[config.mk]
export PLATFORM = asap7
export DESIGN_NAME = sprite_field_engine
export DESIGN_NICKNAME = d
export VERILOG_FILES = /design/src/rtl/sprite_field_pkg.sv /design/src/rtl/obstacle_unit.sv /design/src/rtl/sprite_field_engine.sv
export SDC_FILE = /design/constraint.sdc
export NUM_CORES = 1
export LEC_CHECK = 0
export BUFFER_PORTS_ARGS = -buffer_cell BUFx3_ASAP7_75t_R
export CAP_MARGIN = 20
export CORE_MARGIN = 1
export CORE_UTILIZATION = 45
export CORNER = BC
export CTS_CLUSTER_DIAMETER = 25
export DETAILED_ROUTE_END_ITERATION = 8
export PLACE_DENSITY_LB_ADDON = 0.15
export SLEW_MARGIN = 10
export SYNTH_ARGS = -nofsm -noshare
export SYNTH_HDL_FRONTEND = slang
export SYNTH_SLANG_ARGS = --single-unit
[constraint.sdc]
# times in ps, capacitances in fF
create_clock -name clk -period 390 [get_ports clk]
set_input_delay 19.5 -clock clk [delete_from_list [all_inputs] [get_ports clk]]
set_output_delay 19.5 -clock clk [all_outputs]
set_load 0.5 [all_outputs]
[src/rtl/sprite_field_pkg.sv]
// Shared key codes, colours and FSM state type for the sprite field game core.
package sprite_field_pkg;

  typedef enum logic {RUN = 1'b0, HALT = 1'b1} state_e;

  localparam logic [7:0] KEY_LEFT    = 8'h1C;
  localparam logic [7:0] KEY_RIGHT   = 8'h23;
  localparam logic [7:0] KEY_UP      = 8'h1D;
  localparam logic [7:0] KEY_DOWN    = 8'h1B;
  localparam logic [7:0] KEY_RESTART = 8'h29;
  localparam logic [7:0] KEY_ESC     = 8'h76;

  localparam logic [11:0] COL_OFF        = 12'h000;
  localparam logic [11:0] COL_PLAYER     = 12'h0F0;
  localparam logic [11:0] COL_PLAYER_HIT = 12'hF00;
  localparam logic [11:0] COL_OBST       = 12'hFFF;
  localparam logic [11:0] COL_BG         = 12'h008;
  localparam logic [11:0] COL_BORDER     = 12'hFF0;

  localparam int BORDER_W = 4;

endpackage

[src/rtl/obstacle_unit.sv]
// One horizontally scrolling obstacle: x register with move/wrap/reload, plus
// pixel-hit and player-overlap flags. Its y position is fixed by its index.
module obstacle_unit #(
  parameter int IDX        = 0,
  parameter int SCREEN_W   = 640,
  parameter int OW         = 16,
  parameter int OH         = 16,
  parameter int PW         = 16,
  parameter int PH         = 16,
  parameter int OBST_SPEED = 2,
  parameter int OBST_X0    = 320,
  parameter int OBST_GAP   = 80,
  parameter int OBST_Y0    = 64,
  parameter int OBST_YSTEP = 96
) (
  input  logic       clk,
  input  logic       reset,
  input  logic       move_i,
  input  logic       reload_i,
  input  logic [9:0] px_i,
  input  logic [8:0] py_i,
  input  logic [9:0] x_i,
  input  logic [8:0] y_i,
  output logic       hit_o,
  output logic       collide_o
);

  localparam logic [9:0] OX_INIT = 10'(OBST_X0 + IDX * OBST_GAP);
  localparam logic [9:0] OX_WRAP = 10'(SCREEN_W - OW);
  localparam logic [9:0] SPEED   = 10'(OBST_SPEED);
  localparam logic [9:0] OY_T    = 10'(OBST_Y0 + IDX * OBST_YSTEP);
  localparam logic [9:0] OY_B    = 10'(OBST_Y0 + IDX * OBST_YSTEP + OH - 1);

  logic [9:0]  ox_q, ox_d;
  logic [10:0] ox_l, ox_r, px_l, px_r, x_e;
  logic [9:0]  py_t, py_b, y_e;

  always_comb begin
    ox_d = ox_q;
    if (reload_i)    ox_d = OX_INIT;
    else if (move_i) ox_d = (ox_q < SPEED) ? OX_WRAP : ox_q - SPEED;
  end

  always_ff @(posedge clk) begin
    if (reset) ox_q <= OX_INIT;
    else       ox_q <= ox_d;
  end

  // Widened by one bit so box right/bottom edges never wrap.
  assign ox_l = {1'b0, ox_q};
  assign ox_r = ox_l + 11'(OW - 1);
  assign px_l = {1'b0, px_i};
  assign px_r = px_l + 11'(PW - 1);
  assign py_t = {1'b0, py_i};
  assign py_b = py_t + 10'(PH - 1);
  assign x_e  = {1'b0, x_i};
  assign y_e  = {1'b0, y_i};

  assign hit_o     = (x_e >= ox_l) && (x_e <= ox_r) && (y_e >= OY_T) && (y_e <= OY_B);
  assign collide_o = (px_l <= ox_r) && (ox_l <= px_r) && (py_t <= OY_B) && (OY_T <= py_b);

endmodule

[src/rtl/sprite_field_engine.sv]
// Game core: keyboard-driven player and N_OBST scrolling obstacles, per-pixel RGB and collision halt.
// Build macro SPRITE_FIELD_BORDER_EN adds a 4-pixel border, shrinks the player clamp and enables Esc-to-halt.
module sprite_field_engine
  import sprite_field_pkg::*;
#(
  parameter int SCREEN_W   = 640,
  parameter int SCREEN_H   = 480,
  parameter int PW         = 16,
  parameter int PH         = 16,
  parameter int STEP       = 4,
  parameter int N_OBST     = 4,
  parameter int OW         = 16,
  parameter int OH         = 16,
  parameter int OBST_SPEED = 2,
  parameter int OBST_X0    = 320,
  parameter int OBST_GAP   = 80,
  parameter int OBST_Y0    = 64,
  parameter int OBST_YSTEP = 96,
  parameter int INIT_X     = 20,
  parameter int INIT_Y     = 232
) (
  input  logic        clk,
  input  logic        reset,
  input  logic        vs,
  input  logic [9:0]  keyboard,
  input  logic [9:0]  x,
  input  logic [8:0]  y,
  output logic [11:0] RGB,
  output logic        stop
);

`ifdef SPRITE_FIELD_BORDER_EN
  localparam bit BORDER_EN = 1'b1;
`else
  localparam bit BORDER_EN = 1'b0;
`endif
  localparam int          BRD  = BORDER_EN ? BORDER_W : 0;
  localparam logic [10:0] X_LO = 11'(BRD);
  localparam logic [10:0] X_HI = 11'(SCREEN_W - PW - BRD);
  localparam logic [9:0]  Y_LO = 10'(BRD);
  localparam logic [9:0]  Y_HI = 10'(SCREEN_H - PH - BRD);

  state_e      state_q, state_d;
  logic        vs_q, tick, move_en, reload;
  logic [9:0]  px_q, px_d;
  logic [8:0]  py_q, py_d;
  logic [11:0] rgb_q, rgb_d;
  logic        key_make, key_left, key_right, key_up, key_down, key_restart, key_esc;
  logic [10:0] pxe, xe;
  logic [9:0]  pye, ye;
  logic        visible, player_px, in_border, collide_any;
  logic [N_OBST-1:0] hit_v, collide_v;

  assign key_make    = ~keyboard[8] & ~keyboard[9];
  assign key_left    = key_make && (keyboard[7:0] == KEY_LEFT);
  assign key_right   = key_make && (keyboard[7:0] == KEY_RIGHT);
  assign key_up      = key_make && (keyboard[7:0] == KEY_UP);
  assign key_down    = key_make && (keyboard[7:0] == KEY_DOWN);
  assign key_restart = ~keyboard[8] && (keyboard[7:0] == KEY_RESTART);
  assign key_esc     = BORDER_EN && ~keyboard[8] && (keyboard[7:0] == KEY_ESC);

  assign tick = vs & ~vs_q;
  assign pxe  = {1'b0, px_q};
  assign pye  = {1'b0, py_q};
  assign xe   = {1'b0, x};
  assign ye   = {1'b0, y};

  always_ff @(posedge clk) begin
    if (reset) state_q <= RUN;
    else       state_q <= state_d;
  end

  always_comb begin
    // NOTE: every combinational output gets a default first, so no path leaves it unassigned and no latch is inferred.
    state_d = state_q;
    unique case (state_q)
      RUN:     if (collide_any || key_esc) state_d = HALT;
      HALT:    if (key_restart)            state_d = RUN;
      default: state_d = RUN;
    endcase
  end

  always_comb begin
    move_en = (state_q == RUN) && tick;
    reload  = (state_q == HALT) && key_restart;
    stop    = (state_q == HALT);
  end

  always_comb begin
    px_d = px_q;
    py_d = py_q;
    if (reload) begin
      px_d = 10'(INIT_X);
      py_d = 9'(INIT_Y);
    end else if (move_en) begin
      if (key_left)       px_d = (pxe >= X_LO + 11'(STEP)) ? px_q - 10'(STEP) : X_LO[9:0];
      else if (key_right) px_d = (pxe + 11'(STEP) <= X_HI) ? px_q + 10'(STEP) : X_HI[9:0];
      if (key_up)         py_d = (pye >= Y_LO + 10'(STEP)) ? py_q - 9'(STEP) : Y_LO[8:0];
      else if (key_down)  py_d = (pye + 10'(STEP) <= Y_HI) ? py_q + 9'(STEP) : Y_HI[8:0];
    end
  end

  for (genvar i = 0; i < N_OBST; i++) begin : g_obst
    obstacle_unit #(
      .IDX(i), .SCREEN_W(SCREEN_W), .OW(OW), .OH(OH), .PW(PW), .PH(PH),
      .OBST_SPEED(OBST_SPEED), .OBST_X0(OBST_X0), .OBST_GAP(OBST_GAP),
      .OBST_Y0(OBST_Y0), .OBST_YSTEP(OBST_YSTEP)
    ) u_obst (
      .clk(clk), .reset(reset), .move_i(move_en), .reload_i(reload),
      .px_i(px_q), .py_i(py_q), .x_i(x), .y_i(y),
      .hit_o(hit_v[i]), .collide_o(collide_v[i])
    );
  end

  assign collide_any = |collide_v;
  assign visible     = (xe < 11'(SCREEN_W)) && (ye < 10'(SCREEN_H));
  assign player_px   = (xe >= pxe) && (xe <= pxe + 11'(PW - 1)) &&
                       (ye >= pye) && (ye <= pye + 10'(PH - 1));
  assign in_border   = BORDER_EN && ((xe < 11'(BORDER_W)) || (xe >= 11'(SCREEN_W - BORDER_W)) ||
                                     (ye < 10'(BORDER_W)) || (ye >= 10'(SCREEN_H - BORDER_W)));

  always_comb begin
    rgb_d = COL_BG;
    if (!visible)      rgb_d = COL_OFF;
    else if (player_px) rgb_d = (state_q == HALT) ? COL_PLAYER_HIT : COL_PLAYER;
    else if (in_border) rgb_d = COL_BORDER;
    else if (|hit_v)    rgb_d = COL_OBST;
  end

  always_ff @(posedge clk) begin
    // NOTE: registers use non-blocking assignments so every flop samples pre-edge values, independent of statement order.
    if (reset) begin
      vs_q  <= 1'b0;
      px_q  <= 10'(INIT_X);
      py_q  <= 9'(INIT_Y);
      rgb_q <= COL_OFF;
    end else begin
      vs_q  <= vs;
      px_q  <= px_d;
      py_q  <= py_d;
      rgb_q <= rgb_d;
    end
  end

  assign RGB = rgb_q;

endmodule

==> results of run 1 <==
-- worst paths after layout --
check                           slack (ps)                                     to  cells after the start
worst min register to register          58  g_obst[2].u_obst.ox_q[8]$_SDFFE_PP1P_                      1
worst max-delay path                    81                     RGB[10]$_SDFF_PP0_                      9
worst min-delay path                     2                      RGB[3]$_SDFF_PP0_                      3
worst max register to register          81                     RGB[10]$_SDFF_PP0_                      9
-- metrics by stage --
step / instances / setup slack [ps] / instance area [µm²] / total power (µW)
detailed placement: 1132 / 83.37 / 121.1 / 620.0
global placement: 1132 / 82.95 / 121.1 / 618.9
CTS: 1152 / 82.92 / 123.9 / 888.1
global route: 1152 / 74.11 / 123.9 / 912.0
finish: 1152 / 81.36 / 123.9 / 889.4
floorplan: 1059 / 119.8 / 120.2 / 584.5
-- final cells by class --
cell class / instances / area [µm²] / share of cell area (%)
Multi-Input combinational cell: 809 / 91.61 / 73.91
Sequential cell: 57 / 16.62 / 13.41
Timing Repair Buffer: 70 / 6.124 / 4.941
Inverter: 80 / 3.499 / 2.823
Tap cell: 120 / 3.499 / 2.823
Clock buffer: 13 / 2.347 / 1.894
Clock inverter: 3 / 0.2479 / 0.2000
-- per-layer routing --
layer  GRT usage (%)  vias up
M4             1.999       39
M3             19.59      555
M6                 0        0
M2             26.99     5714
M5             1.863        0
M1                 -     3826
M7                 0        -
-- cell families (layout without fill, tap and decap cells) --
kind of cell    count (synthesis)  in the layout  share of synthesized area, %
compound gates                393            393                         39.83
fa+ha+maj                      36             36                         3.929
flops                          57             57                         13.82
buf+inv                       193            166                         9.992
simple gates                  326            326                         25.22
xor+xnor                       54             54                         7.203
-- power by group --
part	leakage (µW)	total [µW]	switching [µW]	internal (µW)
registers	0.00864	260	25.5	234
clock network	0.00232	273	106	168
logic	0.0759	356	172	184
total	0.0869	889	303	586
-- registers in the layout (all words and copies together), names as in the netlist --
signal and cells:
py_q 7, stop 1, RGB 4, px_q 8
g_obst.u_obst.ox_q 36, vs_q 1
-- timing repair --
item / 4_1_cts / 5_1_grt
hold buffers: 4 / 0
gates resized for setup: 0 / 0
hold endpoints to repair: 5 / 0
-- tightest hold or removal path, delay by kind of cell --
family	cells	cell delay, ps
buffers and inverters	1	14
AOI/OAI and AO/OA	2	28
-- cells in the mapped netlist (all sizes together) (18+ instances only) --
cell    count
BUF       113
AO21      103
INV        80
OA21       64
DFFHQN     57
OR3        57
AND2       55
AND3       54
OA211      44
XNOR2      41
NOR2       37
MAJ        36
NAND2      36
OR2        32
AO221      28
AOI21      26
AND4       19
OA22       19
AO32       18
OAI21      18
==> impl_metrics.yaml, run 1 <==
run_status:
  outcome: "finished, final reports clean"
finish:
  fillers: 1414
  most-common-layout-cells: "AO21x1 (101), INVx1 (80), BUFx3 (65)"
  drive_above_1_share_pct: 41.67
  area_growth_pct: 3.080
  utilization_pct: 46.92
  nets: 1059
  num_antenna_cells: 0
  final_common_cell: "AO21x1"
critical_path:
  crit_path_frequent_cell: "OR3x1"
  path_class: "flip-flop to flip-flop"
  cp_num_buf_inv: 0
  startpoint_type: "flip-flop"
  cp-end-kind: "flip-flop"
  crit_start: "g_obst[2].u_obst.ox_q[2]$_SDFFE_PP0P_"
  critPathMaxStageDelay_ps: 66
  cp.arrival_ps: 356
  crit_family: "simple AND/OR/NAND/NOR gates"
  required_ps: 438
  cp_slowest_cell: "DFFHQNx1"
  crit_path_cell_trace: "AND3x1 > OR3x1 > MAJx2 > AO32x1 > AND4x1 > OR3x1 > AO33x2 > OA31x2 > AO21x2"
  r2r_start: "g_obst[2].u_obst.ox_q[2]$_SDFFE_PP0P_"
  worstPathMaxFanout: 12
route:
  dr.max_layer_used: "M5"
  final_antenna_net_count: 0
  wl_per_cell_um: 2.608
  drtIter0Drc: 425
  first_pass_iters: 4
  wl_m2_um: 1327
  wl_um: 3004
  vias: 10134
  viasPerCell: 8.797
  m4_length_um: 232
  drc: 0
  wl_m3_um: 1396
place:
  io_buffer_count: 42
  dp_hpwl_um: 2131
  gp_congestion: 0.5825
timing:
  fin_hold_ws_ps: 1.897
  skew_ps: 3.123
  finalMaxSlewViolations: 0
  maxSlewHeadroom_pct: 62.22
  tightest_slew_ps: 120.9
  tns_ps: 0
  hold_viol_final: 0
  setup_viol: 0
  min_period_over_period_pct: 79.14
  max_freq_ghz: 3.240
  layout_min_cycle_time_ps: 308.6
  grt_setup_unrepaired: "false"
clocking:
  cts_buffer_depth: 2
  clock-root-buffer: "BUFx4"
  insertion_delay_ps: 49
  cts.sinks: 57
  path_clk_slew_ps: 18
  htreeDepth: 3
  cts_tree: "done"
  cts_setup_buffers: 0
  numCtsBuffers: 9
grt:
  grt_max_degree: 30
  grt_pass1_wl_um: 4570
  grt.total_usage_pct: 10.36
  grt_pass1_vias: 8449
  gr-total-overflow: 0
power:
  power.density_mw_per_mm2: 7176
  p_leak_uw: 0.08690
  irDropWorstVdd_uv: 2943
yosys:
  yosysTopAreaCell: "DFFHQNx1"
  synth_top_area_share_pct: 13.82
  syn_area_um2: 120.2
  ys_warn_count: 1
  ys_types: 46
  yosysSeqAreaShare_pct: 13.82
  synth_nets: 1091
  ys.flop_type: "DFFHQNx1"
  synth_area_leaders: "DFFHQNx1 (14%), AO21x1 (7.3%), BUFx2 (6.2%)"
  synth-async-reset-ratio_pct: 0
  synth_seq_cells: 57
  postSynthCellCount: 1059
  postSynthAreaPerCell_um2: 0.1135
floorplanning:
  num_rows: 60
  start_util_pct: 45.51
  num_io_pins: 45
  chipHeight_um: 18.35
  dieArea_um2: 336.6
  core-area_um2: 264.2
  die_w_um: 18.35
hold_path:
  hold_path_class: "primary input to flip-flop"
  hp-start: "y[7]"
job:
  maxCapViolations: 0
(Power assumes the default switching activity.)
==> run 2: changes to the inputs <==
ABC_AREA = 1   (was not set)
clock period = 280 ps   (was 390 ps; I/O delays follow)
==> run 2 against run 1 <==
  * Power rose by 31%
  * Worst hold slack improved by 5.4 ps
  * Clock skew fell by 0.066 ps
  * Highest routed layer unchanged
  * Final cell count rose by 11%
  * Via count fell by 8.6%
  * Register-to-register slack got worse by 58 ps
  * Clock power rose by 16%
  * Flip-flop and latch count did not move
  * Global-route usage fell by 0.74 points
  * Non-clock buffer count rose by 37
  * First-iteration DRC count fell by 54%
==> impl_metrics.yaml, run 2 <==
clocking:
  cts_tree: "done"
  cts_hold_buf: 4
  clock-root-buffer: "BUFx4"
  cts_setup_buffers: 0
  cts.sinks: 57
  numCtsBuffers: 9
  htreeDepth: 3
  path_clk_slew_ps: 17
  cts_resized: 0
  cts_buffer_depth: 2
  insertion_delay_ps: 48
power:
  power.density_mw_per_mm2: 9014
  pwr-share-comb_pct: 43.9
  power_frac_clock_pct: 27.1
  p_sw_uw: 440.2
  p_int_uw: 724.7
  p_sw_share_pct: 37.78
  irDropWorstVdd_uv: 3984
  p_leak_uw: 0.09040
  pwr-share-seq_pct: 29.0
  finalPower_uw: 1165
timing:
  max_freq_ghz: 3.901
  skew_ps: 3.057
  grt_setup_unrepaired: "false"
  min_period_over_period_pct: 91.55
  layout_min_cycle_time_ps: 256.4
  setup_viol: 0
  finalMaxSlewViolations: 0
  tns_ps: 0
  maxSlewHeadroom_pct: 70.83
  tightest_slew_ps: 93.36
  hold_viol_final: 0
hold_path:
  hold_path_class: "primary input to flip-flop"
job:
  maxCapViolations: 0
yosys:
  synth.most_common_cell: "INVx1"
  yosysTopAreaCell: "DFFHQNx1"
  synth_common_cells: "INVx1 (145), NAND2x1 (123), NOR2x1 (119)"
  synth_nets: 1142
  synth_area_leaders: "DFFHQNx1 (14%), NAND2x1 (9.0%), NOR2x1 (8.7%)"
  ys_types: 39
  synth_top_area_share_pct: 13.86
  synth_seq_cells: 57
  synth-async-reset-ratio_pct: 0
  yosysSeqAreaShare_pct: 13.86
  postSynthCellCount: 1110
  ys_warn_count: 1
  syn_area_um2: 120.0
  postSynthAreaPerCell_um2: 0.1081
  ys.flop_type: "DFFHQNx1"
place:
  io_buffer_count: 42
  dp_hpwl_um: 2190
  dpl_cell_area_um2: 126.8
  gp_congestion: 0.5730
route:
  first_pass_iters: 3
  final_antenna_net_count: 0
  drc: 0
  vias: 9258
  drtIter0Drc: 194
  wl_um: 2668
  viasPerCell: 7.216
  wl_per_cell_um: 2.080
critical_path:
  path_class: "flip-flop to flip-flop"
  worstPathMaxFanout: 6
  cp-end-kind: "flip-flop"
  startpoint_type: "flip-flop"
  required_ps: 316
  cp.arrival_ps: 292
finish:
  fillers: 1487
  largest_reg_flops: 36
  nets: 1190
  largestRegisters: "g_obst.u_obst.ox_q: 36 flops, px_q: 8 flops, py_q: 7 flops"
  final_common_cell: "INVx1"
  finalInstanceArea_um2: 129.2
  most-common-layout-cells: "INVx1 (145), NAND2x1 (123), NOR2x1 (119)"
  regMostFlops: "g_obst.u_obst.ox_q"
  num_antenna_cells: 0
  area_growth_pct: 7.742
  drive_above_1_share_pct: 30.61
floorplanning:
  die_w_um: 18.33
  num_io_pins: 45
  start_util_pct: 45.55
  chipHeight_um: 18.33
  num_rows: 60
  dieArea_um2: 335.8
  core-area_um2: 263.3
run_status:
  outcome: "finished, final reports clean"
grt:
  gr-total-overflow: 0
  grt_max_degree: 22
  grt_pass1_wl_um: 4186
  grt.total_usage_pct: 9.624
  grt_pass1_vias: 8577
## run 2: power groups by stage
| stage | clock network, µW | logic [µW] | registers [µW] |
|---|---|---|---|
| 6_report | 316 | 511 | 338 |
| 5_1_grt | 328 | 534 | 338 |
| 4_1_cts | 319 | 513 | 338 |
| 3_5_place_dp | 0 | 511 | 349 |
| 3_3_place_gp | 0 | 509 | 349 |
| 2_1_floorplan | 0 | 452 | 343 |
## run 2: cell type report
type / instances / area, µm² / area share, %
multi-input combinational: 831 / 90.86 / 70.31
sequential: 57 / 16.62 / 12.86
timing repair buffer: 107 / 9.360 / 7.243
inverter: 152 / 6.794 / 5.257
tap: 120 / 3.499 / 2.708
clock buffer: 14 / 1.925 / 1.489
clock inverter: 2 / 0.1750 / 0.1354
## run 2: kinds of logic after synthesis
logic type | count (synthesis) | share of synthesized area, %
compound gates | 352 | 33.75
xor+xnor | 50 | 6.685
fa+ha+maj | 12 | 1.313
buf+inv | 222 | 10.39
flops | 57 | 13.86
simple gates | 417 | 34.00
## run 2: layer usage
metal / routed length (µm) / GRT usage, % / part of all wire [%]
M2: 1113 / 23.19 / 42
M3: 1347 / 20.18 / 50
M4: 156 / 1.068 / 5.8
M5: 51 / 2.029 / 1.9
M6: 0 / 0 / 0
M7: 0 / 0 / 0
## run 2: per-stage QoR
stage	std cells	hold WS, ps	util, %	worst slack, ps
CTS	1283	5.270	49.08	23.10
detailed placement	1263	28.13	48.17	21.79
finish	1283	7.339	49.08	23.65
global placement	1263	28.07	48.17	24.00
floorplan	1110	16.15	-	20.81
global route	1283	5.981	49.08	12.07
## run 2: path summary, 6_finish.rpt
kind | startpoint | end | slack (ps) | cells after the start
setup reg to reg | px_q[2]$_SDFFE_PP1P_ | stop$_SDFF_PP0_ | 24 | 12
hold / removal | reset | vs_q$_SDFF_PP0_ | 7 | 5
hold reg to reg | stop$_SDFF_PP0_ | RGB[7]$_SDFF_PP0_ | 49 | 2
setup / recovery | px_q[2]$_SDFFE_PP1P_ | stop$_SDFF_PP0_ | 24 | 12
## run 2: worst max-delay path, stage by stage, from the launching register on
cell      delay [ps]
DFFHQNx1          55
AND2x4            28
NOR2x2            16
NAND3x2           16
NOR2x1            15
NOR2x1            15
BUFx3             21
NAND2x1            8
AND3x1            21
OAI21x1           10
AOI21x1           13
NOR3x1            13
AOI21x1           10
==> run 3: changes to the inputs <==
CORE_UTILIZATION = 57   (was 45)
HOLD_SLACK_MARGIN = 10.0   (was not set)
TNS_END_PERCENT = 1   (was not set)
==> run 3 against run 2 <==
  * Die area shrank 19%
  * Flip-flop and latch count is the same
  * Sequential power is essentially flat
  * Maximum frequency grew 0.98%
==> impl_metrics.yaml, run 3 (synthesized netlist as in run 2, its figures left out) <==
run_status:
  outcome: "finished, final reports clean"
timing:
  max_freq_ghz: 3.939
  grt_setup_unrepaired: "false"
  finalMaxSlewViolations: 0
  skew_ps: 2.616
  min_period_over_period_pct: 90.66
  tightest_slew_ps: 103.0
  setup_viol: 0
  hold_viol_final: 0
  layout_min_cycle_time_ps: 253.9
  tns_ps: 0
  maxSlewHeadroom_pct: 67.82
clocking:
  numCtsBuffers: 9
  path_clk_slew_ps: 16
  clock-root-buffer: "BUFx4"
  htreeDepth: 3
  cts_tree: "done"
  insertion_delay_ps: 48
  cts.sinks: 57
  cts_buffer_depth: 2
  cts_resized: 0
critical_path:
  cp-end-kind: "flip-flop"
  path_class: "flip-flop to flip-flop"
  r2r_slack_ps: 26
  crit_start: "px_q[5]$_SDFFE_PP0P_"
  startpoint_type: "flip-flop"
  reg2reg_to: "RGB[10]$_SDFF_PP0_"
  r2r_start: "px_q[5]$_SDFFE_PP0P_"
  rr_worst_depth: 13
  crit_end: "RGB[10]$_SDFF_PP0_"
  cp.arrival_ps: 293
  required_ps: 319
  worstPathMaxFanout: 6
grt:
  grt_max_degree: 20
  grt.total_usage_pct: 11.76
  gr-total-overflow: 0
  grt_pass1_vias: 8439
  m2_usage_pct: 27.74
  use_m3_pct: 24.83
  busiest_layer: "M2"
  grt_use_m4_pct: 1.744
  grt_pass1_wl_um: 4056
finish:
  most-common-layout-cells: "INVx1 (145), NAND2x1 (123), NOR2x1 (119)"
  finalInstanceArea_um2: 128.1
  largestRegisters: "g_obst.u_obst.ox_q: 36 flops, px_q: 8 flops, py_q: 7 flops"
  num_antenna_cells: 0
  drive_above_1_share_pct: 30.31
  nets: 1186
  fin_cells: 1264
  largest_reg_flops: 36
  final_common_cell: "INVx1"
  area_growth_pct: 6.819
  regMostFlops: "g_obst.u_obst.ox_q"
power:
  p_leak_uw: 0.08952
  power.density_mw_per_mm2: 8818
  irDropWorstVdd_uv: 2851
hold_path:
  hold_path_class: "primary input to flip-flop"
  hp-start: "vs"
place:
  gp_congestion: 0.5919
  post-place-cells: 1243
  dpl_cell_area_um2: 125.9
  io_buffer_count: 42
  dp_hpwl_um: 2091
route:
  vias: 9285
  first_pass_iters: 5
  wl_per_cell_um: 2.005
  drc: 0
  final_antenna_net_count: 0
  viasPerCell: 7.346
  wl_um: 2534
  drtIter0Drc: 170
floorplanning:
  core-area_um2: 207.1
  dieArea_um2: 272.4
  die_w_um: 16.51
  start_util_pct: 57.92
  num_io_pins: 45
  chipHeight_um: 16.51
  num_rows: 53
job:
  maxCapViolations: 0
## run 3: cell types whose count changed in the layout (fill, tap and decap cells not counted), sizes merged
| cell | delta |
|---|---|
| BUF | -4 |
| INV | -1 |
## run 3: metrics by stage
stage / utilization, % / hold slack [ps] / setup slack, ps / power [µW]
2_1_floorplan: - / 16.15 / 20.81 / 795.5
3_3_place_gp: 60.77 / 28.02 / 25.63 / 853.0
3_5_place_dp: 60.77 / 28.24 / 22.70 / 856.4
4_1_cts: 61.87 / 11.67 / 25.78 / 1132
5_1_grt: 61.87 / 12.08 / 10.78 / 1163
6_report: 61.87 / 13.48 / 26.15 / 1130
## run 3: timing repair
action                    CTS  global route
setup buffers               0             0
hold endpoints to repair    4             0
hold buffers                6             0
## run 3: final cells by class
class,count,area (µm²)
clock buffers,14,1.764
repair buffers,103,8.923
fillers,1195,78.97
well taps,106,3.091
clock inverters,1,0.07290
multi-input cells,831,90.86
inverters,152,6.794
flip-flops and latches,57,16.62
## run 3: worst max-delay path: stages, from the launching register on
cell,delay [ps]
DFFHQNx1,48
NOR2x1,24
NAND2x1,22
OA21x2,21
INVx1,9
NAND2x2,16
INVx2,17
AOI21x1,13
OAI21x1,11
AOI21x1,11
OAI21x1,11
AOI21x1,13
OAI21x1,16
NAND2x1,11
## run 3: worst min path at each step
stage                     slack (ps)  cells after the start              end
after floorplan                   16                      1  vs_q$_SDFF_PP0_
after global placement            28                      2  vs_q$_SDFF_PP0_
after detailed placement          28                      2  vs_q$_SDFF_PP0_
after CTS                         12                      5  vs_q$_SDFF_PP0_
after global routing              12                      5  vs_q$_SDFF_PP0_
final                             13                      5  vs_q$_SDFF_PP0_
## run 3: layer usage
| layer | share of wire [%] | up-vias | routed length [µm] |
|---|---|---|---|
| M7 | 0 | - | 0 |
| M6 | 0 | 0 | 0 |
| M5 | 1.8 | 0 | 46 |
| M4 | 8.1 | 48 | 206 |
| M3 | 51 | 399 | 1298 |
| M2 | 39 | 5075 | 982 |
| M1 | - | 3763 | - |
## run 3: power by group
group / switching, µW / internal, µW
logic: 291 / 218
registers: 13.3 / 325
clock network: 124 / 159
